--- config.mk ---
export PLATFORM = ihp-sg13g2
export DESIGN_NAME = reg_access_sequencer
export DESIGN_NICKNAME = d
export VERILOG_FILES = /design/src/rtl/reg_access_pkg.sv /design/src/rtl/reg_wr_fifo.sv /design/src/rtl/reg_access_sequencer.sv
export SDC_FILE = /design/constraint.sdc
export NUM_CORES = 1
export LEC_CHECK = 0
export ABC_CLOCK_PERIOD_IN_PS = 1100
export BUFFER_PORTS_ARGS = -buffer_cell sg13g2_buf_2
export CORE_MARGIN = 22
export CORE_UTILIZATION = 45
export CTS_CLUSTER_DIAMETER = 100
export DETAILED_ROUTE_END_ITERATION = 10
export PLACE_DENSITY_LB_ADDON = 0.15
export SLEW_MARGIN = 20
export SYNTH_ARGS = -nofsm -noshare
export SYNTH_HDL_FRONTEND = slang
export SYNTH_SLANG_ARGS = --single-unit
--- constraint.sdc ---
create_clock -name clock -period 1.1 [get_ports clock]
set_input_delay 0.055 -clock clock [delete_from_list [all_inputs] [get_ports clock]]
set_output_delay 0.055 -clock clock [all_outputs]
set_load 0.1 [all_outputs]
--- src/rtl/reg_access_pkg.sv ---
// Shared types and constants for the register-file access sequencer.
package reg_access_pkg;

  localparam int DEF_DATA_W = 32;
  localparam int DEF_ADDR_W = 5;

  localparam logic RF_READ  = 1'b1;
  localparam logic RF_WRITE = 1'b0;

  typedef enum logic [1:0] {
    IDLE     = 2'd0,
    RD_ISSUE = 2'd1,
    RD_WAIT  = 2'd2,
    WR_ISSUE = 2'd3
  } seq_state_e;

endpackage

--- src/rtl/reg_wr_fifo.sv ---
// Small synchronous FIFO of {addr, data} write requests with count/full/empty flags.
module reg_wr_fifo
  import reg_access_pkg::*;
#(
  parameter int ADDR_W = DEF_ADDR_W,
  parameter int DATA_W = DEF_DATA_W,
  parameter int DEPTH  = 2
) (
  input  logic                     clock,
  input  logic                     reset_n,
  input  logic                     push,
  input  logic [ADDR_W-1:0]        push_addr,
  input  logic [DATA_W-1:0]        push_data,
  input  logic                     pop,
  output logic [ADDR_W-1:0]        head_addr,
  output logic [DATA_W-1:0]        head_data,
  output logic [$clog2(DEPTH):0]   count,
  output logic                     full,
  output logic                     empty
);

  localparam int PTR_W = $clog2(DEPTH);
  localparam logic [PTR_W-1:0] PTR_ONE   = PTR_W'(1);
  localparam logic [PTR_W:0]   CNT_ONE   = (PTR_W + 1)'(1);
  localparam logic [PTR_W:0]   DEPTH_CNT = (PTR_W + 1)'(DEPTH);

  logic [ADDR_W-1:0] addr_mem_r [DEPTH];
  logic [DATA_W-1:0] data_mem_r [DEPTH];
  logic [PTR_W-1:0]  wr_ptr_r;
  logic [PTR_W-1:0]  rd_ptr_r;
  logic [PTR_W:0]    count_r;
  logic              do_push_s;
  logic              do_pop_s;

  assign full      = (count_r == DEPTH_CNT);
  assign empty     = (count_r == '0);
  assign count     = count_r;
  assign head_addr = addr_mem_r[rd_ptr_r];
  assign head_data = data_mem_r[rd_ptr_r];
  assign do_push_s = push && !full;
  assign do_pop_s  = pop && !empty;

  // Storage, pointers and occupancy; pointers wrap naturally since DEPTH is a power of two.
  always_ff @(posedge clock or negedge reset_n) begin
    if (!reset_n) begin
      for (int i = 0; i < DEPTH; i++) begin
        addr_mem_r[i] <= '0;
        data_mem_r[i] <= '0;
      end
      wr_ptr_r <= '0;
      rd_ptr_r <= '0;
      count_r  <= '0;
    end else begin
      if (do_push_s) begin
        addr_mem_r[wr_ptr_r] <= push_addr;
        data_mem_r[wr_ptr_r] <= push_data;
        wr_ptr_r             <= wr_ptr_r + PTR_ONE;
      end
      if (do_pop_s) begin
        rd_ptr_r <= rd_ptr_r + PTR_ONE;
      end
      case ({do_push_s, do_pop_s})
        2'b10:   count_r <= count_r + CNT_ONE;
        2'b01:   count_r <= count_r - CNT_ONE;
        default: count_r <= count_r;
      endcase
    end
  end

endmodule

--- src/rtl/reg_access_sequencer.sv ---
// Owns the register file's shared rw/addr/data ports: drains queued writes ahead of
// later reads and sequences the register file's registered-read timing.
module reg_access_sequencer
  import reg_access_pkg::*;
#(
  parameter int DATA_W         = DEF_DATA_W,
  parameter int ADDR_W         = DEF_ADDR_W,
  parameter int WQ_DEPTH       = 2,
  parameter bit ZERO_HARDWIRED = 1'b1
) (
  input  logic              clock,
  input  logic              reset_n,
  input  logic              rd_req,
  input  logic [ADDR_W-1:0] rd_addr1,
  input  logic [ADDR_W-1:0] rd_addr2,
  output logic              rd_ready,
  output logic              rd_valid,
  output logic [DATA_W-1:0] rd_data1,
  output logic [DATA_W-1:0] rd_data2,
  input  logic              wr_req,
  input  logic [ADDR_W-1:0] wr_addr,
  input  logic [DATA_W-1:0] wr_data,
  output logic              wr_ready,
  output logic              rf_rw,
  output logic [ADDR_W-1:0] rf_addr1,
  output logic [ADDR_W-1:0] rf_addr2,
  output logic [DATA_W-1:0] rf_data_in1,
  output logic [DATA_W-1:0] rf_data_in2,
  input  logic [DATA_W-1:0] rf_data_out1,
  input  logic [DATA_W-1:0] rf_data_out2
);

  localparam int CNT_W = $clog2(WQ_DEPTH) + 1;

  seq_state_e        state_r, state_nxt_s;
  logic [CNT_W-1:0]  count_s;
  logic              full_s, empty_s;
  logic              push_s, pop_s, wr_zero_s;
  logic [ADDR_W-1:0] head_addr_s;
  logic [DATA_W-1:0] head_data_s;

  logic              rf_rw_r, rf_rw_nxt_s;
  logic [ADDR_W-1:0] rf_addr1_r, rf_addr1_nxt_s, rf_addr2_r, rf_addr2_nxt_s;
  logic [DATA_W-1:0] rf_data_in1_r, rf_data_in1_nxt_s, rf_data_in2_r, rf_data_in2_nxt_s;
  logic              rd_valid_r, rd_valid_nxt_s;
  logic [DATA_W-1:0] rd_data1_r, rd_data1_nxt_s, rd_data2_r, rd_data2_nxt_s;

  function automatic logic [DATA_W-1:0] zero_fix(input logic [ADDR_W-1:0] addr,
                                                 input logic [DATA_W-1:0] data);
    logic [DATA_W-1:0] res;
    if (ZERO_HARDWIRED && (addr == '0)) res = '0;
    else                                res = data;
    return res;
  endfunction

  // Writes to the hardwired zero register are acknowledged but never reach the queue.
  assign wr_zero_s = ZERO_HARDWIRED && (wr_addr == '0);
  assign wr_ready  = !full_s;
  assign push_s    = wr_req && !full_s && !wr_zero_s;
  assign rd_ready  = (state_r == IDLE) && (count_s == '0) && !wr_req;

  reg_wr_fifo #(
    .ADDR_W (ADDR_W),
    .DATA_W (DATA_W),
    .DEPTH  (WQ_DEPTH)
  ) u_wr_fifo (
    .clock     (clock),
    .reset_n   (reset_n),
    .push      (push_s),
    .push_addr (wr_addr),
    .push_data (wr_data),
    .pop       (pop_s),
    .head_addr (head_addr_s),
    .head_data (head_data_s),
    .count     (count_s),
    .full      (full_s),
    .empty     (empty_s)
  );

  // Next state, next register-file port values and read capture.
  always_comb begin
    state_nxt_s       = state_r;
    pop_s             = 1'b0;
    rf_rw_nxt_s       = RF_READ;
    rf_addr1_nxt_s    = rf_addr1_r;
    rf_addr2_nxt_s    = rf_addr2_r;
    rf_data_in1_nxt_s = rf_data_in1_r;
    rf_data_in2_nxt_s = rf_data_in2_r;
    rd_valid_nxt_s    = 1'b0;
    rd_data1_nxt_s    = rd_data1_r;
    rd_data2_nxt_s    = rd_data2_r;
    case (state_r)
      IDLE: begin
        if (!empty_s) begin
          state_nxt_s = WR_ISSUE;
        end else if (rd_req && rd_ready) begin
          state_nxt_s    = RD_ISSUE;
          rf_addr1_nxt_s = rd_addr1;
          rf_addr2_nxt_s = rd_addr2;
        end else begin
          state_nxt_s = IDLE;
        end
      end
      WR_ISSUE: begin
        if (!empty_s) state_nxt_s = WR_ISSUE;
        else          state_nxt_s = IDLE;
      end
      RD_ISSUE: state_nxt_s = RD_WAIT;
      RD_WAIT: begin
        state_nxt_s    = IDLE;
        rd_valid_nxt_s = 1'b1;
        rd_data1_nxt_s = zero_fix(rf_addr1_r, rf_data_out1);
        rd_data2_nxt_s = zero_fix(rf_addr2_r, rf_data_out2);
      end
      default: state_nxt_s = IDLE;
    endcase
    // The queue head is popped on entry to each WR_ISSUE cycle and presented on both ports.
    if (state_nxt_s == WR_ISSUE) begin
      pop_s             = 1'b1;
      rf_rw_nxt_s       = RF_WRITE;
      rf_addr1_nxt_s    = head_addr_s;
      rf_addr2_nxt_s    = head_addr_s;
      rf_data_in1_nxt_s = head_data_s;
      rf_data_in2_nxt_s = head_data_s;
    end else begin
      pop_s = 1'b0;
    end
  end

  // State and registered outputs.
  always_ff @(posedge clock or negedge reset_n) begin
    if (!reset_n) begin
      state_r       <= IDLE;
      rf_rw_r       <= RF_READ;
      rf_addr1_r    <= '0;
      rf_addr2_r    <= '0;
      rf_data_in1_r <= '0;
      rf_data_in2_r <= '0;
      rd_valid_r    <= 1'b0;
      rd_data1_r    <= '0;
      rd_data2_r    <= '0;
    end else begin
      state_r       <= state_nxt_s;
      rf_rw_r       <= rf_rw_nxt_s;
      rf_addr1_r    <= rf_addr1_nxt_s;
      rf_addr2_r    <= rf_addr2_nxt_s;
      rf_data_in1_r <= rf_data_in1_nxt_s;
      rf_data_in2_r <= rf_data_in2_nxt_s;
      rd_valid_r    <= rd_valid_nxt_s;
      rd_data1_r    <= rd_data1_nxt_s;
      rd_data2_r    <= rd_data2_nxt_s;
    end
  end

  assign rf_rw       = rf_rw_r;
  assign rf_addr1    = rf_addr1_r;
  assign rf_addr2    = rf_addr2_r;
  assign rf_data_in1 = rf_data_in1_r;
  assign rf_data_in2 = rf_data_in2_r;
  assign rd_valid    = rd_valid_r;
  assign rd_data1    = rd_data1_r;
  assign rd_data2    = rd_data2_r;

endmodule

# Word level (Yosys, flattened, before mapping)
# Index checks and enable logic that the tools add are counted.
dict set report totals {
  regBits 188
  in_bits 115
  word_cells 83
}
dict set report classes {
  add_sub_neg 4
  order_cmp 3
  eq_ne 7
  mux 30
  bitwise 2
  reduce_logical 22
}
# cell n
set op_table {}
lappend op_table {{32-bit two-way mux} 6}
lappend op_table {{64-bit bitwise mux} 1}
lappend op_table {{5-bit two-way mux} 12}
lappend op_table {{32-bit demux with 1-bit select} 1}
lappend op_table {{5-bit logical NOT} 3}
lappend op_table {{10-bit bitwise mux} 1}
lappend op_table {{2-bit equality test (second input constant)} 5}
lappend op_table {{1-bit logical AND} 8}
lappend op_table {{2-bit case mux with 4 select lines} 1}
lappend op_table {{2-bit nonzero test} 4}
lappend op_table {{5-bit demux with 1-bit select} 1}
lappend op_table {{2-bit by 1-bit equality test with 1-bit output (second input constant)} 2}
lappend op_table {{2-bit greater-or-equal comparator (second input constant)} 2}
lappend op_table {{1-bit logical NOT} 4}
lappend op_table {{2-bit logical NOT} 2}
lappend op_table {{1-bit two-way mux} 4}
lappend op_table {{2-bit two-way mux} 2}
lappend op_table {{1-bit NOT with 2-bit output} 2}
lappend op_table {{2-bit case mux with 2 select lines} 1}
lappend op_table {{3-bit AND reduction} 1}
lappend op_table {{1-bit adder (second input constant)} 2}
lappend op_table {{2-bit by 1-bit adder with 2-bit output (second input constant)} 1}
lappend op_table {{2-bit by 1-bit < comparator with 1-bit output (second input constant)} 1}
lappend op_table {{2-bit by 1-bit subtractor with 2-bit output (second input constant)} 1}

# Logic depth before layout (Yosys ltp)
# Gate-level depths: netlist of the first run.
dict set report depth {
  word_depth 12
  mapped_depth 6
}

# Cells and area by module
# A second synthesis of the first run with hierarchy kept.
dict set report unflattened {
  hier_cells 671
  hier_area_um2 14872.6
}
# module instances cells_per_inst area_each_um2 seq_area_each_um2
set modules_own_cells {}
lappend modules_own_cells {reg_access_sequencer 1 449 8460.5 5388.8}
lappend modules_own_cells {reg_wr_fifo 1 222 6412.1 3821.1}

# Worst setup path before layout of the first run
# No wires, ideal clock.
dict set report synth_path {
  path_kind {register -> register}
  from {reg rf_addr1_r[2] (netlist: rf_addr1[2])}
  to {reg rd_data1_r[0] (netlist: rd_data1[0])}
  arrival_ns 1.030
  required_ns 0.977
  setup_slack_ns -0.053
  stages_incl_launch_ff 6
  n_path_buf 2
  path_cell_list {dfrbpq_1 nor4_1 nor2b_1 buf_1 buf_2 o21ai_1}
}
dict set report synth_between {
  elab_chain_cells 2
}
# element line_no
set synth_rtl {}
lappend synth_rtl {{from (decl)} reg_access_sequencer.sv:43} ;# logic [ADDR_W-1:0] rf_addr1_r, rf_addr1_nxt_s, rf_addr2_r, rf_addr2_nxt_s;
lappend synth_rtl {{from (signal assigned)} reg_access_sequencer.sv:145} ;# rf_addr1_r <= rf_addr1_nxt_s;
lappend synth_rtl {{5-bit logical NOT} reg_access_sequencer.sv:51} ;# if (ZERO_HARDWIRED && (addr == '0)) res = '0;
lappend synth_rtl {{32-bit two-way mux} reg_access_sequencer.sv:51}
lappend synth_rtl {{to (signal assigned)} reg_access_sequencer.sv:150} ;# rd_data1_r <= rd_data1_nxt_s;
lappend synth_rtl {{to (decl)} reg_access_sequencer.sv:46} ;# logic [DATA_W-1:0] rd_data1_r, rd_data1_nxt_s, rd_data2_r, rd_data2_nxt_s;
# No other way between the ends.
# A chain may end at the register's enable or synchronous reset.

# Worst setup path after layout of the first run
dict set report layout_path {
  from {in wr_addr[2]}
  to {reg u_wr_fifo.data_mem_r[32] (netlist bit)}
}
dict set report layout_between {
  elab_chain_cells 4
}
# element line_no
set layout_rtl {}
lappend layout_rtl {{from (decl)} reg_access_sequencer.sv:21} ;# input logic [ADDR_W-1:0] wr_addr,
lappend layout_rtl {{5-bit logical NOT} reg_access_sequencer.sv:57} ;# assign wr_zero_s = ZERO_HARDWIRED && (wr_addr == '0);
lappend layout_rtl {{1-bit logical NOT} reg_access_sequencer.sv:59} ;# assign push_s = wr_req && !full_s && !wr_zero_s;
lappend layout_rtl {{1-bit logical AND} reg_access_sequencer.sv:59}
lappend layout_rtl {{1-bit logical AND} reg_wr_fifo.sv:40} ;# assign do_push_s = push && !full;
lappend layout_rtl {{to (signal, indexed assignment)} reg_wr_fifo.sv:56} ;# data_mem_r[wr_ptr_r] <= push_data;
lappend layout_rtl {{to (decl)} reg_wr_fifo.sv:28} ;# logic [DATA_W-1:0] data_mem_r [DEPTH];
# No other way between the ends.

==> metrics.md, run 1 <==
| Metric | Value |
|---|---|
| Outcome | finished, violations left |
| Violated checks | max-fanout violations, negative setup slack |
| Hold Slack | 0.2306 ns |
| Drt total wl | 34,690 µm |
| DRC Markers | 0 |
| Starting DRT DRC Count | 228 |
| Slew @ Worst Pin | 0.2614 ns |
| Layout cell share with drive strength beyond 1 | 32.65% |
| All-Layer GR Usage | 8.882% |
| Post-route clock skew | 0.005541 ns |
| Crit path DAT | 1.37 ns |
| Tap cells | 0 |
| Clk root buf | buf_8 |
| Synth warnings | 1 |
| Final Hold Fails | 0 |
| Post-synth top area cell | dfrbpq_1 |
| First drt pass iteration count | 4 |
| Drt via density | 5.512 |
| Commonest non-fill, non-tap cells in the layout | buf_2, dfrbpq_1, nand2_1 |
| Critical-path top delay cell | dlygate4sd3_1 |
| Final setup fails | 9 |
| Post-Syn Area | 14,930 µm² |
| Hold wc startpoint | rf_data_out1[25] |
| Number of max-fanout violations in the final report | 1 |
| Routed len/inst | 28.46 µm |
| Worst-path clk slew | 0.03 ns |
| Largest net degree at the start of global routing | 17 |
| WHS Endpoint | rd_data1[25]$_DFFE_PN0P_ |
| N_diodes | 0 |
| Setup total negative slack | -0.07926 ns |
| Max_slew headroom | 89.57% |
| CTS Buffer Depth | 3 |
| Vias in the first global route | 7,239 |
| DRT antenna net count | 0 |
| Starting density of the core | 45.23% |
| CTS buffer count | 49 |
| Worst hold-check path type | in2reg |
| Setup WS post-layout | -0.01739 ns |
| Worst EP required | 1.35 ns |
| Gr ovfl total | 0 |
| Gp weighted congestion | 0.6289 |
| CP Launch Type | input port |
| Sequential cell area fraction in the yosys report | 61.69% |
| Leak | 0.9478 µW |
| Max-capacitance violation count | 0 |
| Fmax | 894.9 MHz |
| Clock Latency Late Sink | 0.37 ns |
| FF-to-FF setup slack | 0.07 ns |
| Cell Chain, Critical Path | dlygate4sd3_1 -> buf_2 -> nor4_2 -> a21oi_2 -> nand3b_1 -> buf_8 -> buf_8 -> mux2_2 |
| Detailed-route via count | 6,719 |
| Pwr per Cell Area | 1818 nW/µm² |
| Tcrit/Tclk final | 101.6% |
| Die W | 226.1 µm |
| Top cells by area, synth | dfrbpq_1, mux2_1, nand2_1 |
| RR Endpoint | u_wr_fifo.data_mem_r[32]$_DFFE_PN0P_ |
| Crit Path Class | in2reg |
| CTS tree | done |
| HPWL Detailed | 26,010 µm |
| Synth Area per Inst | 20.12 µm² |
| Reg2reg start | u_wr_fifo.count[0]$_DFFE_PN0P_ |
| Initial antenna violation count | 0 |
| TritonCTS Sinks | 188 |
| Post-synthesis register bit count | 188 |
| Htree depth | 5 |
| Port Buffers | 256 |
| CP Capture Type | flop |
| Most common cell after layout, fill and taps aside | buf_2 |
| Core area | 33,010 µm² |
| Reg2Reg Depth | 5 |
| Post-Syn Nets | 857 |
| Synth top area share | 61.69% |
| Row cnt | 48 |
| Io pins | 257 |
| Full die area | 51,140 µm² |
| Area grow syn2layout | 42.00% |
| Tmin final | 1.117 ns |
| Height of the die | 226.1 µm |
| Max incr delay on CP | 0.37 ns |
| Most common cell on crit path | buf_8 |
| First-pass GRT wire length | 51,980 µm |
| Final-report max-slew violation count | 0 |
| Synth Instances | 742 |
| Max IR drop VDD | 29.31 mV |
| CP max FO | 8 |
| Library cells used by synthesis | 27 |
| Min-Delay Path Depth | 4 |
| Core Util, Final | 64.23% |
| Nets | 1,330 |
-- power by group --
group,switching (µW),internal (µW)
registers,1200,14100
logic,12000,4800
clock network,2110,4350
-- cell usage after synthesis, drive strengths merged --
master	instances
a21o	1
a21oi	46
and2	3
buf	82
dfrbpq	188
inv	5
mux2	79
nand2	162
nand2b	4
nand3	2
nand3b	13
nor2	7
nor2b	34
nor3	1
nor4	3
o21ai	107
or2	2
xnor2	2
xor2	1
-- final cells by class --
| class | instances | area (µm²) |
|---|---|---|
| sequential | 188 | 9230 |
| multi-input combinational | 467 | 4772 |
| clock buffer | 51 | 1519 |
| inverter | 5 | 27.22 |
| timing repair buffer | 504 | 5630 |
| clock inverter | 4 | 21.77 |
| fill | 1526 | 11810 |
-- cells by family (layout without fill, tap and decap cells) --
logic type,after synthesis,after routing,share of synthesized area [%]
compound gates,154,154,9.419
xor+xnor,3,3,0.2917
buf+inv,87,564,6.454
flops,188,188,61.69
mux,79,79,9.699
simple gates,231,231,12.45
-- worst max-delay path by stage --
stage                                               from                                   end  slack [ns]
after detailed placement         rf_addr2[2]$_DFFE_PN0P_              rd_data2[16]$_DFFE_PN0P_       0.009
after floorplan           u_wr_fifo.count[0]$_DFFE_PN0P_  u_wr_fifo.data_mem_r[33]$_DFFE_PN0P_       -0.04
final                                         wr_addr[2]  u_wr_fifo.data_mem_r[32]$_DFFE_PN0P_       -0.02
after global placement           rf_addr2[2]$_DFFE_PN0P_              rd_data2[16]$_DFFE_PN0P_        0.02
after CTS                           state_r[0]$_DFF_PN0_                              rd_ready       -0.02
after global routing                          wr_addr[2]  u_wr_fifo.data_mem_r[36]$_DFFE_PN0P_       -0.05
-- metal layers --
metal	global-route usage, %	part of all wire [%]	wire [µm]
Metal2	21.03	52	17960
Metal3	14.97	47	16330
Metal4	0.1646	1.0	346
Metal5	0	0.14	48
-- repair_timing --
action,CTS,global route
setup buffers,2,13
pin swaps,1,5
resized for setup,6,17
hold buffers,114,0
endpoints found under the setup margin,3,92
endpoints found under the hold margin,151,0
-- sequential cells by signal, indices dropped and copies added, names as in the netlist --
signal                cells
u_wr_fifo.data_mem_r     64
u_wr_fifo.rd_ptr_r        1
state_r                   2
rd_data2                 32
rd_data1                 32
rf_addr2                  5
u_wr_fifo.count           2
rf_rw                     1
u_wr_fifo.wr_ptr_r        1
rf_addr1                  5
rd_valid                  1
rf_data_in2              32
u_wr_fifo.addr_mem_r     10
-- worst max-delay path: cells and delay by family --
family	cells	cell delay, ns
buffers and inverters	4	0.67
AND/OR/NAND/NOR	2	0.35
multiplexers	1	0.17
AO/OA/AOI/OAI	1	0.13
-- metrics by stage --
step | total power, µW | worst slack, ns | cells | area, µm²
2_1_floorplan | 28130 | -0.04167 | 742 | 14950
3_3_place_gp | 31530 | 0.02218 | 1036 | 17610
3_5_place_dp | 31690 | 0.009382 | 1036 | 17610
4_1_cts | 38500 | -0.01735 | 1207 | 21060
5_1_grt | 40090 | -0.04669 | 1219 | 21200
6_report | 38540 | -0.01739 | 1219 | 21200
No activity file was read; power rests on OpenSTA's default activity.
==> run 2: changes to the inputs <==
Settings changed: CORE_UTILIZATION 45 to 50.
==> run 2 against run 1 <==
Routed wire length up 4.4%; critical endpoint is now rd_ready; hold slack worse by 0.21 ns; core utilization up 8.9 points; highest routed layer unchanged; power up 2.2%; critical path type is now reg2out; worst setup slack better by 0.046 ns; the flow finishes with violations (max-fanout violations).
==> metrics.md, run 2 (synthesis gave the netlist of run 1 again) <==
| Metric | Value |
|---|---|
| Layout cell share with drive strength beyond 1 | 33.33% |
| Slew @ Worst Pin | 0.2642 ns |
| Sequential cell area | 9230 µm² |
| TritonCTS Sinks | 188 |
| Starting density of the core | 50.93% |
| CP max FO | 4 |
| Full die area | 47,000 µm² |
| Fmax | 933.0 MHz |
| Max reg flops | 64 |
| Pwr per Cell Area | 1838 nW/µm² |
| Worst EP required | 1.04 ns |
| Hold wc startpoint | wr_req |
| Post-Place Cell Area | 17,740 µm² |
| First drt pass iteration count | 4 |
| FILL cells | 1,127 |
| Detailed-route via count | 6,946 |
| RSZ-0062 raised after global routing | true |
| Largest net degree at the start of global routing | 17 |
| Tmin final | 1.072 ns |
| Routed len/inst | 29.58 µm |
| Io pins | 257 |
| HPWL Detailed | 25,940 µm |
| Vias in the first global route | 7,356 |
| Min-Delay Path Depth | 4 |
| Reg2Reg Depth | 6 |
| Core area | 29,310 µm² |
| Worst hold-check path type | in2reg |
| Post-route clock skew | 0.006264 ns |
| CP Capture Type | primary output |
| First-pass GRT wire length | 54,630 µm |
| Final setup fails | 0 |
| Row cnt | 45 |
| Crit path DAT | 1.02 ns |
| CTS Buffer Depth | 3 |
| DRT antenna net count | 0 |
| Gr ovfl total | 0 |
| Drt total wl | 36,200 µm |
| Gp weighted congestion | 0.6229 |
| Setup WS post-layout | 0.02822 ns |
| Reg2reg start | state_r[0]$_DFF_PN0_ |
| WL Metal4 | 733 µm |
| Number of max-fanout violations in the final report | 1 |
| Routed length on Metal2 | 18,420 µm |
| Leak | 0.7283 µW |
| Height of the die | 216.8 µm |
| Clock Latency Late Sink | 0.37 ns |
| Starting DRT DRC Count | 246 |
| Htree depth | 5 |
| DRC Markers | 0 |
| Crit Path Class | reg2out |
| Drt via density | 5.675 |
| Final Hold Fails | 0 |
| All-Layer GR Usage | 10.17% |
| WL Metal3 | 17,040 µm |
| Area grow syn2layout | 43.58% |
| Tcrit/Tclk final | 97.43% |
| Max IR drop VDD | 24.89 mV |
| Clk root buf | buf_8 |
| N_diodes | 0 |
| CP Launch Type | flop |
| Violated checks | max-fanout violations |
| Largest register by flop count | u_wr_fifo.data_mem_r |
| CTS tree | done |
| Most common cell after layout, fill and taps aside | buf_2 |
| Commonest non-fill, non-tap cells in the layout | buf_2, dfrbpq_1, nand2_1 |
| Final-report max-slew violation count | 0 |
| Nets | 1,335 |
| Max-capacitance violation count | 0 |
| Multi-input gate area | 4770 µm² |
| FF-to-FF setup slack | 0.07 ns |
| Pre-CTS setup slack | -0.06330 ns |
| RR Endpoint | rd_data1[23]$_DFFE_PN0P_ |
| Max_slew headroom | 89.46% |
| Tap cells | 0 |
| Initial antenna violation count | 0 |
| Worst-path clk slew | 0.03 ns |
| WHS Endpoint | u_wr_fifo.count[1]$_DFFE_PN0P_ |
| CTS buffer count | 49 |
| Port Buffers | 256 |
| Outcome | finished, violations left |
| Die W | 216.8 µm |
| Final non-filler cell area | 21,440 µm² |
run 2: area by class of cell:
cell class | instances | area share (%)
Sequential cell | 188 | 43.06
Timing Repair Buffer | 509 | 27.37
Multi-Input combinational cell | 467 | 22.25
Clock buffer | 51 | 7.085
Inverter | 5 | 0.1270
Clock inverter | 4 | 0.1016
run 2: worst max path at each step:
stage	startpoint	end	slack, ns	cells after the start
after floorplan	u_wr_fifo.count[0]$_DFFE_PN0P_	u_wr_fifo.data_mem_r[33]$_DFFE_PN0P_	-0.04	5
after global placement	wr_addr[3]	u_wr_fifo.data_mem_r[45]$_DFFE_PN0P_	0.06	7
after detailed placement	state_r[0]$_DFF_PN0_	rf_data_in2[20]$_DFFE_PN0P_	-0.06	7
after CTS	state_r[0]$_DFF_PN0_	rd_ready	-0.03	4
after global routing	state_r[1]$_DFF_PN0_	rd_ready	-0.04	4
final	state_r[1]$_DFF_PN0_	rd_ready	0.03	4
run 2: stage by stage:
stage               utilization [%]  instances  hold slack, ns  total power, µW  setup TNS [ns]
finish                        73.13       1224         0.01806            39410               0
global placement              60.48       1038          0.2240            31780               0
floorplan                         -        742          0.1520            28130          -2.059
detailed placement            60.51       1039          0.2284            31970         -0.2054
global route                  73.13       1224        0.001241            40890         -0.1623
CTS                           72.14       1207       0.0008666            38750        -0.02500
run 2: timing repair:
action                                 4_1_cts  5_1_grt
hold buffers                               112        1
setup endpoints to repair                    7       94
setup buffers                                1       16
endpoints found under the hold margin      148        1
pin swaps                                    2        7
gates resized for setup                      8       32
run 2: per-layer routing:
layer   GRT usage, %  part of all wire [%]  up-vias
Metal5             0                 0.017        -
Metal4        0.2619                   2.0        2
Metal3         16.83                    47      122
Metal2         24.43                    51     3247
Metal1             -                     -     3575
run 2: critical path: stages (launching register included):
cell and delay (ns):
dfrbpq_2 0.20, nor3_2 0.11, buf_2 0.11, and2_1 0.11
buf_8 0.11
run 2: power by group:
group	switching, µW	internal (µW)
Clock	2100	4350
Sequential	1260	14100
Combinational	12300	5370
